**src/rtl/jump_pc_read_scheduler_pkg.sv**
```systemverilog
// Shared widths, slot-state encoding and response type for the jump PC read scheduler.
package jump_pc_read_scheduler_pkg;

    localparam int FTQ_IDX_W = 6;
    localparam int FTQ_OFF_W = 4;
    localparam int VADDR_W   = 39;

    typedef enum logic [1:0] {
        SLOT_IDLE = 2'd0,
        SLOT_WAIT = 2'd1,
        SLOT_FULL = 2'd2
    } slotState_e;

    typedef struct packed {
        logic [VADDR_W-1:0] jumpPc;
        logic [VADDR_W-1:0] jalrTarget;
    } jumpResp_t;

    // The offset counts 2-byte parcels; the carry out of VADDR_W is dropped on purpose.
    function automatic logic [VADDR_W-1:0] calcJumpPc(
        input logic [VADDR_W-1:0]   startAddr,
        input logic [FTQ_OFF_W-1:0] ftqOffset
    );
        logic [VADDR_W-1:0] byteOff;
        byteOff = {{(VADDR_W-FTQ_OFF_W-1){1'b0}}, ftqOffset, 1'b0};
        return startAddr + byteOff;
    endfunction

endpackage

```
**src/rtl/jump_pc_read_scheduler_rr_arbiter.sv**
```systemverilog
// Round-robin single-grant arbiter: priority starts at ptr_i and wraps modulo N.
module rr_arbiter #(
    parameter int N = 2
) (
    input  logic [N-1:0]         req_i,
    input  logic [$clog2(N)-1:0] ptr_i,
    output logic [N-1:0]         grant_o,
    output logic [$clog2(N)-1:0] grant_idx_o
);

    localparam int IDX_W = $clog2(N);

    int               slotSum;
    logic [IDX_W-1:0] slotIdx;

    // Walk from lowest to highest priority so the closest requester to ptr_i wins.
    always_comb begin
        grant_o     = '0;
        grant_idx_o = '0;
        slotSum     = 0;
        slotIdx     = '0;
        for (int k = N - 1; k >= 0; k--) begin
            slotSum = int'(ptr_i) + k;
            if (slotSum >= N) begin
                slotSum = slotSum - N;
            end
            slotIdx = IDX_W'(slotSum);
            if (req_i[slotIdx]) begin
                grant_o          = '0;
                grant_o[slotIdx] = 1'b1;
                grant_idx_o      = slotIdx;
            end
        end
    end

endmodule

```
**src/rtl/jump_pc_read_scheduler.sv**
```systemverilog
// Shares the FTQ PC-memory read port among jump issue slots and buffers one
// {jump_pc, jalr_target} response per slot.
module jump_pc_read_scheduler
    import jump_pc_read_scheduler_pkg::*;
#(
    parameter int NUM_REQ = 2
) (
    input  logic                         clock,
    input  logic                         reset,
    input  logic                         io_flush,
    input  logic [NUM_REQ-1:0]           io_req_valid,
    output logic [NUM_REQ-1:0]           io_req_ready,
    input  logic [NUM_REQ*FTQ_IDX_W-1:0] io_req_ftqIdx,
    input  logic [NUM_REQ*FTQ_OFF_W-1:0] io_req_ftqOffset,
    output logic                         io_pcmem_ren,
    output logic [FTQ_IDX_W-1:0]         io_pcmem_raddr,
    input  logic [VADDR_W-1:0]           io_pcmem_rdata_startAddr,
    input  logic [VADDR_W-1:0]           io_pcmem_rdata_target,
    output logic [NUM_REQ-1:0]           io_resp_valid,
    input  logic [NUM_REQ-1:0]           io_resp_ready,
    output logic [NUM_REQ*VADDR_W-1:0]   io_resp_jump_pc,
    output logic [NUM_REQ*VADDR_W-1:0]   io_resp_jalr_target
);

    localparam int PTR_W = $clog2(NUM_REQ);

    slotState_e           state_q  [NUM_REQ];
    slotState_e           state_d  [NUM_REQ];
    logic [FTQ_OFF_W-1:0] offset_q [NUM_REQ];
    logic [FTQ_OFF_W-1:0] offset_d [NUM_REQ];
    jumpResp_t            resp_q   [NUM_REQ];
    jumpResp_t            resp_d   [NUM_REQ];
    logic [PTR_W-1:0]     rrPtr_q;
    logic [PTR_W-1:0]     rrPtr_d;

    logic [NUM_REQ-1:0]   eligible;
    logic [NUM_REQ-1:0]   grant;
    logic [PTR_W-1:0]     grantIdx;
    logic                 anyGrant;

    // Ready ignores the grant; an accepted request that loses arbitration stays pending.
    always_comb begin
        io_req_ready = '0;
        eligible     = '0;
        for (int i = 0; i < NUM_REQ; i++) begin
            io_req_ready[i] = (state_q[i] == SLOT_IDLE) && !io_flush;
            eligible[i]     = io_req_valid[i] && (state_q[i] == SLOT_IDLE) && !io_flush && !reset;
        end
    end

    rr_arbiter #(
        .N (NUM_REQ)
    ) u_arbiter (
        .req_i       (eligible),
        .ptr_i       (rrPtr_q),
        .grant_o     (grant),
        .grant_idx_o (grantIdx)
    );

    always_comb begin
        anyGrant       = |grant;
        io_pcmem_ren   = anyGrant;
        io_pcmem_raddr = '0;
        rrPtr_d        = rrPtr_q;
        if (anyGrant) begin
            io_pcmem_raddr = io_req_ftqIdx[int'(grantIdx)*FTQ_IDX_W +: FTQ_IDX_W];
            rrPtr_d        = (grantIdx == PTR_W'(NUM_REQ - 1)) ? '0 : grantIdx + PTR_W'(1);
        end
    end

    // Per-slot FSM: a flush wins over everything, including rdata arriving for a WAIT slot.
    always_comb begin
        for (int i = 0; i < NUM_REQ; i++) begin
            state_d[i]  = state_q[i];
            offset_d[i] = offset_q[i];
            resp_d[i]   = resp_q[i];
            if (io_flush) begin
                state_d[i] = SLOT_IDLE;
            end else begin
                case (state_q[i])
                    SLOT_IDLE: begin
                        if (grant[i]) begin
                            state_d[i]  = SLOT_WAIT;
                            offset_d[i] = io_req_ftqOffset[i*FTQ_OFF_W +: FTQ_OFF_W];
                        end
                    end
                    SLOT_WAIT: begin
                        resp_d[i].jumpPc     = calcJumpPc(io_pcmem_rdata_startAddr, offset_q[i]);
                        resp_d[i].jalrTarget = io_pcmem_rdata_target;
                        state_d[i]           = SLOT_FULL;
                    end
                    SLOT_FULL: begin
                        if (io_resp_ready[i]) begin
                            state_d[i] = SLOT_IDLE;
                        end
                    end
                    default: begin
                        state_d[i] = SLOT_IDLE;
                    end
                endcase
            end
        end
    end

    always_ff @(posedge clock) begin
        if (reset) begin
            rrPtr_q <= '0;
            for (int i = 0; i < NUM_REQ; i++) begin
                state_q[i]  <= SLOT_IDLE;
                offset_q[i] <= '0;
                resp_q[i]   <= '0;
            end
        end else begin
            rrPtr_q <= rrPtr_d;
            for (int i = 0; i < NUM_REQ; i++) begin
                state_q[i]  <= state_d[i];
                offset_q[i] <= offset_d[i];
                resp_q[i]   <= resp_d[i];
            end
        end
    end

    always_comb begin
        io_resp_valid       = '0;
        io_resp_jump_pc     = '0;
        io_resp_jalr_target = '0;
        for (int i = 0; i < NUM_REQ; i++) begin
            io_resp_valid[i]                        = (state_q[i] == SLOT_FULL);
            io_resp_jump_pc[i*VADDR_W +: VADDR_W]     = resp_q[i].jumpPc;
            io_resp_jalr_target[i*VADDR_W +: VADDR_W] = resp_q[i].jalrTarget;
        end
    end

endmodule

```
**config.mk**
```make
export PLATFORM = ihp-sg13g2
export DESIGN_NAME = jump_pc_read_scheduler
export DESIGN_NICKNAME = d
export VERILOG_FILES = /design/src/rtl/jump_pc_read_scheduler_pkg.sv /design/src/rtl/jump_pc_read_scheduler_rr_arbiter.sv /design/src/rtl/jump_pc_read_scheduler.sv
export SDC_FILE = /design/constraint.sdc
export NUM_CORES = 1
export LEC_CHECK = 0
export BUFFER_PORTS_ARGS = -buffer_cell sg13g2_buf_2
export CAP_MARGIN = 20
export CORE_ASPECT_RATIO = 1.1
export CORE_MARGIN = 18
export CORE_UTILIZATION = 58
export CTS_CLUSTER_SIZE = 7
export DETAILED_ROUTE_END_ITERATION = 8
export GPL_TIMING_DRIVEN = 0
export HOLD_SLACK_MARGIN = 0.03
export PLACE_DENSITY = 0.95
export SLEW_MARGIN = 20
export SYNTH_ARGS = -nofsm -noshare
export SYNTH_HDL_FRONTEND = slang
export SYNTH_SLANG_ARGS = --single-unit
export TNS_END_PERCENT = 10
```
**constraint.sdc**
```tcl
create_clock -name clock -period 3.7 [get_ports clock]
set_clock_uncertainty 0.1 [all_clocks]
set_input_delay 0.185 -clock clock [delete_from_list [all_inputs] [get_ports clock]]
set_output_delay 0.185 -clock clock [all_outputs]
set_load 0.01 [all_outputs]
```
==> flow_summary.ini, run 1 <==
[sta]
holdWs_ps = 65.08
max_freq_mhz = 441.8
worstMarginPinSlew_ps = 378.4
rsz0062_at_grt = no
fin_crit_sh = 0.6118
fin_ws_ps = 1436
drv_fanout = 1
drv_slew = 0
min_period_ps = 2264
finalSetupViolCount = 0
fin_tns_setup_ps = 0
finalHoldViolations = 0
relSlewSlack = 0.8491

[routing]
drtIter0Drc = 1624
routedWlPerCell_um = 36.56
drt_first_pass_iters = 6
vias_per_cell = 6.789
via_count = 11090
drc = 0
wl_um = 59740
ant_nets = 0

[global_routing]
antenna_found_initial = 0
grt_pass1_vias = 10290
grt_max_degree = 17
grt_pass1_wl_um = 85100
gr-usage-all-layers = 0.1887
grt_overflow = 0

[die]
fp.dieArea_sq_mm = 0.04072
num_io_pins = 272
fp.dieH_um = 209.9
die_w_um = 194.1
initial_utilization = 0.5951
tap_cells = 0
coreArea_sq_mm = 0.02678
num_rows = 45

[clock_network]
clk_pin_slew_ps = 40
clk_latency_ps = 380
cts_tree = done
cts-buffers-inserted = 49
cts_sinks = 169
cts_setup_buffers = 0
ctsLongestPathBuffers = 3
htree_num_levels = 5
cts-root-buf = buf_8

[final_layout]
final_cells = 1634
layout_commonest_cell = buf_2
fin_nets = 1732
syn2layout_area_growth_pct = 43.45
final_area_sq_mm = 0.02286
drive_gt1_frac = 0.2099
final_util = 0.8537
fill_cells = 811
n_antenna_cell = 0
layout_common_cells = buf_2, nand2_1, dfrbpq_1, tiehi, a21oi_1

[place]
place_ws_ps = 1789
dp_hpwl_um = 35810
gp_congestion = 0.5652
placed_cell_area_sq_mm = 0.01991
dp_cells = 1490
portBuffers = 251

[run_status]
outcome = complete, but fails checks
violations = fanout limit

[setup_path]
r2r-start = offset_q[0][2]
reg2reg_to = resp_q[0][63]
worst-r2r-setup-slack_ps = 1720
critPathLaunchType = input port
path_max_fanout = 8
required_ps = 3830
r2r_cells = 9
critical_path_class = in -> reg
cp.arrival_ps = 2400
end_kind = flop

[logic_synthesis]
synth_area_sq_mm = 0.01594
syn_area_per_cell_sq_um = 15.84
ys.warnings.count = 1
syn_inst = 1006
seq_area_frac_synth = 0.5195
synth_seq_cells = 169
synth.distinct_cells = 33

[power]
power.density_mw_per_mm2 = 215.4
p_leak_nw = 462.2
irDropWorstVdd_v = 0.005599
power.total_mw = 4.924

[min_path]
hold_depth = 4
min_from = reset
hold_class = in -> reg
whs_endpoint = state_q[0][1]

[job]
timing.max_cap.violations = 0
-- worst max-delay path: stages --
cell and delay, ps:
dlygate4sd3_1 350, buf_2 120, nand4_1 250, nor3_2 280, buf_8 140, buf_1 200, nand4_1 160, a21oi_1 120
xnor2_1 80, dlygate4sd3_1 400, o21ai_1 110
-- final cells by class --
cell class	instances	area [sq um]	area share
tie cells	169	1227	0.05365
clock buffers	49	1504	0.06579
clock inverters	9	48.99	0.002143
inverters	15	81.65	0.003571
repair buffers	402	4153	0.1817
plain buffers	100	930.8	0.04071
flip-flops and latches	169	8279	0.3621
multi-input cells	721	6639	0.2904
-- where the power goes --
part,internal (mW),switching [mW]
clock,1.29,0.689
combinational,0.161,0.227
sequential,2.53,0.0216
total,3.99,0.938
-- repair_timing --
action                                 4_1_cts  5_1_grt
endpoints found under the hold margin      153        0
hold buffers                                86        0
gates resized for setup                      0        0
-- Yosys cell counts --
| library cell | number | area share |
|---|---|---|
| dfrbpq_1 | 169 | 0.52 |
| a22oi_1 | 8 | 0.0054 |
| nand2_1 | 228 | 0.10 |
| tiehi | 1 | 0.00046 |
| mux2_1 | 1 | 0.0011 |
| and2_1 | 10 | 0.0057 |
| xnor2_1 | 61 | 0.056 |
| nand3b_1 | 1 | 0.00080 |
| buf_2 | 21 | 0.012 |
| nand2_2 | 1 | 0.00068 |
| nand3_1 | 22 | 0.013 |
| nor4_2 | 1 | 0.0014 |
| buf_1 | 66 | 0.030 |
| nand2b_1 | 8 | 0.0046 |
| a21o_1 | 1 | 0.00080 |
| xor2_1 | 6 | 0.0055 |
| buf_8 | 8 | 0.012 |
| buf_4 | 5 | 0.0046 |
| and4_1 | 4 | 0.0036 |
| nor3_1 | 42 | 0.024 |
| or4_1 | 1 | 0.00091 |
| a21oi_2 | 1 | 0.00091 |
| nor2_2 | 2 | 0.0014 |
| and3_1 | 8 | 0.0064 |
| nor2_1 | 27 | 0.012 |
| nor4_1 | 11 | 0.0075 |
| nor2b_1 | 4 | 0.0023 |
| nor3_2 | 4 | 0.0041 |
| a21oi_1 | 165 | 0.094 |
| or2_1 | 4 | 0.0023 |
| o21ai_1 | 80 | 0.046 |
| inv_1 | 15 | 0.0051 |
| nand4_1 | 20 | 0.014 |
-- metal layers --
metal   vias to the layer above  wire length, um  GRT usage
Metal1                     4606                -          -
Metal5                        -              434  0.0007846
Metal3                     1224            22170     0.2470
Metal2                     5168            26360     0.4708
Metal4                       96            10780    0.06243
-- sequential cells by signal, indices dropped and copies added (netlist names) --
signal    cells
state_q       4
rrPtr_q       1
offset_q      8
resp_q      156
-- cells by family after synthesis --
logic type,count (synthesis),synth area share
xor gates and xnor gates,67,0.06102
buffers and inverters,115,0.06353
AOI/OAI and AO/OA,255,0.1466
other,1,0.0004554
DFF,169,0.5195
muxes,1,0.001138
and+or+nand+nor,398,0.2078
-- worst max path at each step --
stage / from / endpoint / slack, ps / depth (start not counted)
global route: io_pcmem_rdata_startAddr[16] / resp_q[0][63] / 1380 / 11
finish: io_pcmem_rdata_startAddr[15] / resp_q[0][63] / 1440 / 11
floorplan: io_pcmem_rdata_startAddr[14] / resp_q[0][67] / 2320 / 8
CTS: io_flush / io_pcmem_raddr[4] / 1590 / 12
global placement: reset / io_pcmem_raddr[4] / 2070 / 9
detailed placement: reset / io_pcmem_raddr[4] / 1790 / 11
Note: power is estimated with default switching activity, not from simulation.
==> inputs of run 2 (changes only) <==
--- a/config.mk
+++ b/config.mk
@@ -9,12 +9,12 @@
 export CAP_MARGIN = 20
 export CORE_ASPECT_RATIO = 1.1
 export CORE_MARGIN = 18
-export CORE_UTILIZATION = 58
+export CORE_UTILIZATION = 53
 export CTS_CLUSTER_SIZE = 7
 export DETAILED_ROUTE_END_ITERATION = 8
 export GPL_TIMING_DRIVEN = 0
 export HOLD_SLACK_MARGIN = 0.03
-export PLACE_DENSITY = 0.95
+export PLACE_DENSITY = 0.94
 export SLEW_MARGIN = 20
 export SYNTH_ARGS = -nofsm -noshare
 export SYNTH_HDL_FRONTEND = slang
==> constraint.sdc (replaced) <==
create_clock -name clock -period 2.3 [get_ports clock]
set_clock_uncertainty 0.1 [all_clocks]
set_input_delay 0.115 -clock clock [delete_from_list [all_inputs] [get_ports clock]]
set_output_delay 0.115 -clock clock [all_outputs]
set_load 0.01 [all_outputs]
==> flow_summary.ini, run 2 (synthesis results as in run 1) <==
[setup_path]
r2r-start = offset_q[0][0]
path_max_fanout = 8
critPathLaunchType = input port
crit_end = resp_q[0][67]
required_ps = 2440
reg2reg_to = resp_q[0][67]
critical_path_class = in -> reg
worst-r2r-setup-slack_ps = 50
cp-startpoint = io_pcmem_rdata_startAddr[13]
end_kind = flop
cp.arrival_ps = 2520
r2r_cells = 11

[power]
power.density_mw_per_mm2 = 343.2
power_frac_seq = 0.518
p_int_mw = 6.426
p_comb_frac = 0.080
p_sw_frac = 0.1902
p_leak_nw = 600.8
power_frac_clock = 0.403
irDropWorstVdd_v = 0.008494
p_switching_mw = 1.509

[routing]
drc = 0
dr_wl_metal3_um = 21570
routedWlPerCell_um = 35.48
wl_metal4_um = 10670
wl_um = 58530
drtIter0Drc = 1205
vias_per_cell = 6.610
via_count = 10910
drt_first_pass_iters = 7
ant_nets = 0
metal2_length_um = 26010

[sta]
finalSetupViolCount = 1
rsz0062_at_grt = yes
drv_fanout = 1
max_freq_mhz = 421.1
min_period_ps = 2374
fin_tns_setup_ps = -74.45
worstMarginPinSlew_ps = 340.1
finalHoldViolations = 0
relSlewSlack = 0.8644
drv_slew = 0
fin_ws_ps = -74.45
fin_crit_sh = 1.032

[final_layout]
ff_latch_area_sq_mm = 0.008279
largest_reg_flops = 156
fill_cells = 1008
drive_gt1_frac = 0.2085
syn2layout_area_growth_pct = 45.10
layout_common_cells = buf_2, nand2_1, dfrbpq_1, tiehi, a21oi_1
layout_commonest_cell = buf_2
n_antenna_cell = 0
reg_top3 = resp_q (156), offset_q (8), state_q (4)
largest-register = resp_q
fin_nets = 1748
final_cells = 1650
multi_input_area_sq_mm = 0.006639

[place]
dp_cells = 1490
place_ws_ps = 469.2
dp_hpwl_um = 36120
portBuffers = 251
gp_congestion = 0.5664

[global_routing]
grt_pass1_vias = 10310
metal2_usage = 0.4332
antenna_found_initial = 0
grt_max_degree = 17
grt_overflow = 0
busiest_layer = Metal2
use_metal4 = 0.05413
grt_pass1_wl_um = 83780
gr-usage-all-layers = 0.1720
grtUsagemetal3 = 0.2246

[min_path]
hold_class = in -> reg

[clock_network]
cts_setup_buffers = 0
cts_sinks = 169
htree_num_levels = 5
clk_pin_slew_ps = 30
cts_tree = done
clk_latency_ps = 380
cts-root-buf = buf_8
ctsLongestPathBuffers = 3
cts-buffers-inserted = 49

[job]
timing.max_cap.violations = 0

[die]
num_rows = 47
fp.dieArea_sq_mm = 0.04387
die_w_um = 201.3
tap_cells = 0
fp.dieH_um = 217.9
num_io_pins = 272
initial_utilization = 0.5449
coreArea_sq_mm = 0.02925

[run_status]
outcome = complete, but fails checks
violations = fanout limit, setup timing
[run 2: changes by cell type in the layout (fill, tap and decap cells not counted), sizes merged]
| cell | previous run | this run |
|---|---|---|
| dlygate4sd3 | 86 | 102 |
[run 2: worst min-delay path by stage]
stage	start	endpoint	slack, ps	cells after the start
5_1_grt	io_pcmem_rdata_startAddr[4]	resp_q[0][43]	70	5
2_1_floorplan	io_req_ftqOffset[0]	offset_q[0][0]	110	2
3_3_place_gp	resp_q[0][54]	resp_q[0][54]	170	2
6_report	io_pcmem_rdata_startAddr[4]	resp_q[0][43]	60	5
4_1_cts	io_pcmem_rdata_startAddr[4]	resp_q[0][43]	50	5
3_5_place_dp	resp_q[0][51]	resp_q[0][51]	180	2
[run 2: layer usage]
metal,share of wire,vias up
Metal1,-,4630
Metal2,0.44,4991
Metal3,0.37,1209
Metal4,0.18,76
Metal5,0.0047,-
[run 2: timing repair]
action / 4_1_cts / 5_1_grt
hold buffers: 102 / 0
gates resized for setup: 0 / 1
setup endpoints to repair: 0 / 2
hold endpoints to repair: 166 / 0
[run 2: metrics by stage]
step	hold WS [ps]	util	cell area, sq um	power [mW]
2_1_floorplan	110.6	-	17160	4.380
3_3_place_gp	171.1	0.6644	19430	4.566
3_5_place_dp	176.7	0.6805	19910	4.602
4_1_cts	45.51	0.7906	23120	7.809
5_1_grt	67.66	0.7906	23130	8.072
6_report	63.97	0.7906	23130	7.936
[run 2: area by class of cell]
cell class              instances  area share
flip-flops and latches        169      0.3580
multi-input cells             721      0.2871
repair buffers                418      0.1909
clock buffers                  49     0.06504
tie cells                     169     0.05304
plain buffers                 100     0.04025
inverters                      15    0.003609
clock inverters                 9    0.002118
[run 2: worst max-delay path, stage by stage]
cell and delay, ps:
dlygate4sd3_1 400, buf_8 110, nand4_1 250, nor3_2 350, buf_8 160, buf_1 180, nand4_1 230, a21oi_1 130
xnor2_1 120, dlygate4sd3_1 400, a21oi_1 70
[run 2: power groups by stage]
stage / Sequential [mW] / Combinational [mW] / Clock (mW)
final: 4.11 / 0.633 / 3.19
after global routing: 4.11 / 0.670 / 3.29
after CTS: 4.11 / 0.584 / 3.12
after detailed placement: 4.14 / 0.463 / 0
after global placement: 4.14 / 0.431 / 0
after floorplan: 4.15 / 0.234 / 0
==> inputs of run 3 (changes only) <==
--- a/config.mk
+++ b/config.mk
@@ -8,7 +8,6 @@
 export BUFFER_PORTS_ARGS = -buffer_cell sg13g2_buf_2
 export CAP_MARGIN = 20
 export CORE_ASPECT_RATIO = 1.1
-export CORE_MARGIN = 18
 export CORE_UTILIZATION = 53
 export CTS_CLUSTER_SIZE = 7
 export DETAILED_ROUTE_END_ITERATION = 8
==> flow_summary.ini, run 3 (synthesis results as in run 1) <==
[sta]
min_period_ps = 2208
drv_fanout = 1
finalSetupViolCount = 0
rsz0062_at_grt = no
max_freq_mhz = 452.8
fin_tns_setup_ps = 0
worstMarginPinSlew_ps = 356.3
fin_crit_sh = 0.9602
drv_slew = 0
finalHoldViolations = 0
relSlewSlack = 0.8579

[setup_path]
cp.arrival_ps = 2360
path_cells = dlygate4sd3_1 > buf_2 > nand4_1 > nor2_1 > buf_8 > buf_1 > nand2_2 > nor4_1 > xnor2_1 > dlygate4sd3_1 > a21oi_1
slowest_stage = dlygate4sd3_1
cp_slowest_stage_delay_ps = 390
cp-startpoint = io_pcmem_rdata_startAddr[6]
crit_top_cell = dlygate4sd3_1
r2r-start = offset_q[0][2]
critical_path_class = in -> reg
cp.buffers_inverters = 5
path_max_fanout = 8
worst-r2r-setup-slack_ps = 180
reg2reg_to = resp_q[0][67]
r2r_cells = 11
end_kind = flop
critPathLaunchType = input port
required_ps = 2450
critPathTopFamily = buffers and inverters

[clock_network]
ctsLongestPathBuffers = 3
cts_tree = done
cts-buffers-inserted = 49
clk_latency_ps = 370
cts-root-buf = buf_8
clk_pin_slew_ps = 30
cts_sinks = 169
htree_num_levels = 5

[global_routing]
busiest_layer = Metal2
use_metal4 = 0.04818
grt_overflow = 0
grt_pass1_vias = 10260
gr-usage-all-layers = 0.1738
grt_max_degree = 17
grt_pass1_wl_um = 84120
antenna_found_initial = 0
grtUsagemetal3 = 0.2249
metal2_usage = 0.4465

[final_layout]
largest_reg_flops = 156
syn2layout_area_growth_pct = 45.20
final_area_sq_mm = 0.02314
fill_cells = 1028
n_antenna_cell = 0
final_util = 0.7911
layout_commonest_cell = buf_2
drive_gt1_frac = 0.2082
largest-register = resp_q
reg_top3 = resp_q (156), offset_q (8), state_q (4)
fin_nets = 1750
layout_common_cells = buf_2, nand2_1, dfrbpq_1, tiehi, a21oi_1

[routing]
drt_first_pass_iters = 6
ant_nets = 0
dr_wl_metal3_um = 21600
wl_metal4_um = 10160
routedWlPerCell_um = 35.33
via_count = 10990
vias_per_cell = 6.650
wl_um = 58370
drc = 0
drtIter0Drc = 1350
metal2_length_um = 26270

[power]
p_comb_frac = 0.080
power.density_mw_per_mm2 = 342.5
power_frac_seq = 0.518
irDropWorstVdd_v = 0.009717
p_switching_mw = 1.501
p_int_mw = 6.424
p_sw_frac = 0.1894
p_leak_nw = 595.1
power_frac_clock = 0.402

[run_status]
violations = fanout limit
outcome = complete, but fails checks

[place]
gp_congestion = 0.5630
dp_hpwl_um = 36190
portBuffers = 251
placed_cell_area_sq_mm = 0.01991

[die]
num_io_pins = 272
num_rows = 47
coreArea_sq_mm = 0.02925
tap_cells = 0
fp.dieArea_sq_mm = 0.04345
initial_utilization = 0.5449
die_w_um = 200.3
fp.dieH_um = 216.9

[min_path]
hold_class = in -> reg
min_from = io_pcmem_rdata_startAddr[3]
hold_depth = 5
whs_endpoint = resp_q[0][42]

[job]
timing.max_cap.violations = 0
## run 3: per-layer routing
layer / part of all wire / vias up
Metal5: 0.0059 / -
Metal4: 0.17 / 61
Metal3: 0.37 / 1186
Metal2: 0.45 / 5096
Metal1: - / 4642
## run 3: power by group through the flow
| stage | combinational (mW) | clock [mW] | sequential, mW |
|---|---|---|---|
| floorplan | 0.234 | 0 | 4.15 |
| global placement | 0.431 | 0 | 4.14 |
| detailed placement | 0.464 | 0 | 4.14 |
| CTS | 0.585 | 3.10 | 4.11 |
| global route | 0.670 | 3.29 | 4.11 |
| finish | 0.631 | 3.19 | 4.11 |
## run 3: how the worst max path moves through the flow
stage                endpoint  slack, ps  cells past startpoint
5_1_grt        resp_q[0][147]         10                     11
3_5_place_dp    resp_q[0][41]        470                      9
3_3_place_gp    resp_q[0][41]        710                      7
2_1_floorplan   resp_q[0][67]        990                      8
6_report       resp_q[0][148]         90                     11
4_1_cts         resp_q[0][67]        150                     11
## run 3: worst reg2reg max path, stage by stage, from the launching register on
cell and delay (ps):
dfrbpq_1 200, nor2_1 110, o21ai_1 110, o21ai_1 170, buf_2 140, buf_1 190, buf_4 160, buf_2 140
a21oi_1 100, xnor2_1 110, dlygate4sd3_1 400, a21oi_1 80
## run 3: layout make-up
class / instances / area, sq um / area share
Clock buffer: 49 / 1504 / 0.06500
Clock inverter: 9 / 48.99 / 0.002117
Sequential cell: 169 / 8279 / 0.3578
Multi-Input combinational cell: 721 / 6639 / 0.2869
Tie cell: 169 / 1227 / 0.05300
Inverter: 15 / 81.65 / 0.003528
Timing Repair Buffer: 420 / 4431 / 0.1915
Buffer: 100 / 930.8 / 0.04022
## run 3: timing repair
item	4_1_cts	5_1_grt
endpoints found under the hold margin	163	0
setup buffers	0	2
setup endpoints to repair	0	1
hold buffers	102	0
resized for setup	0	1
## run 3: stage by stage
step | worst slack (ps) | hold slack (ps) | cells | total power, mW
after detailed placement | 466.4 | 176.2 | 1490 | 4.603
final | 91.50 | 42.54 | 1652 | 7.926
after global routing | 14.05 | 49.73 | 1652 | 8.073
after global placement | 714.2 | 171.1 | 1425 | 4.566
after CTS | 149.6 | 31.77 | 1650 | 7.786
after floorplan | 994.3 | 110.6 | 1174 | 4.380
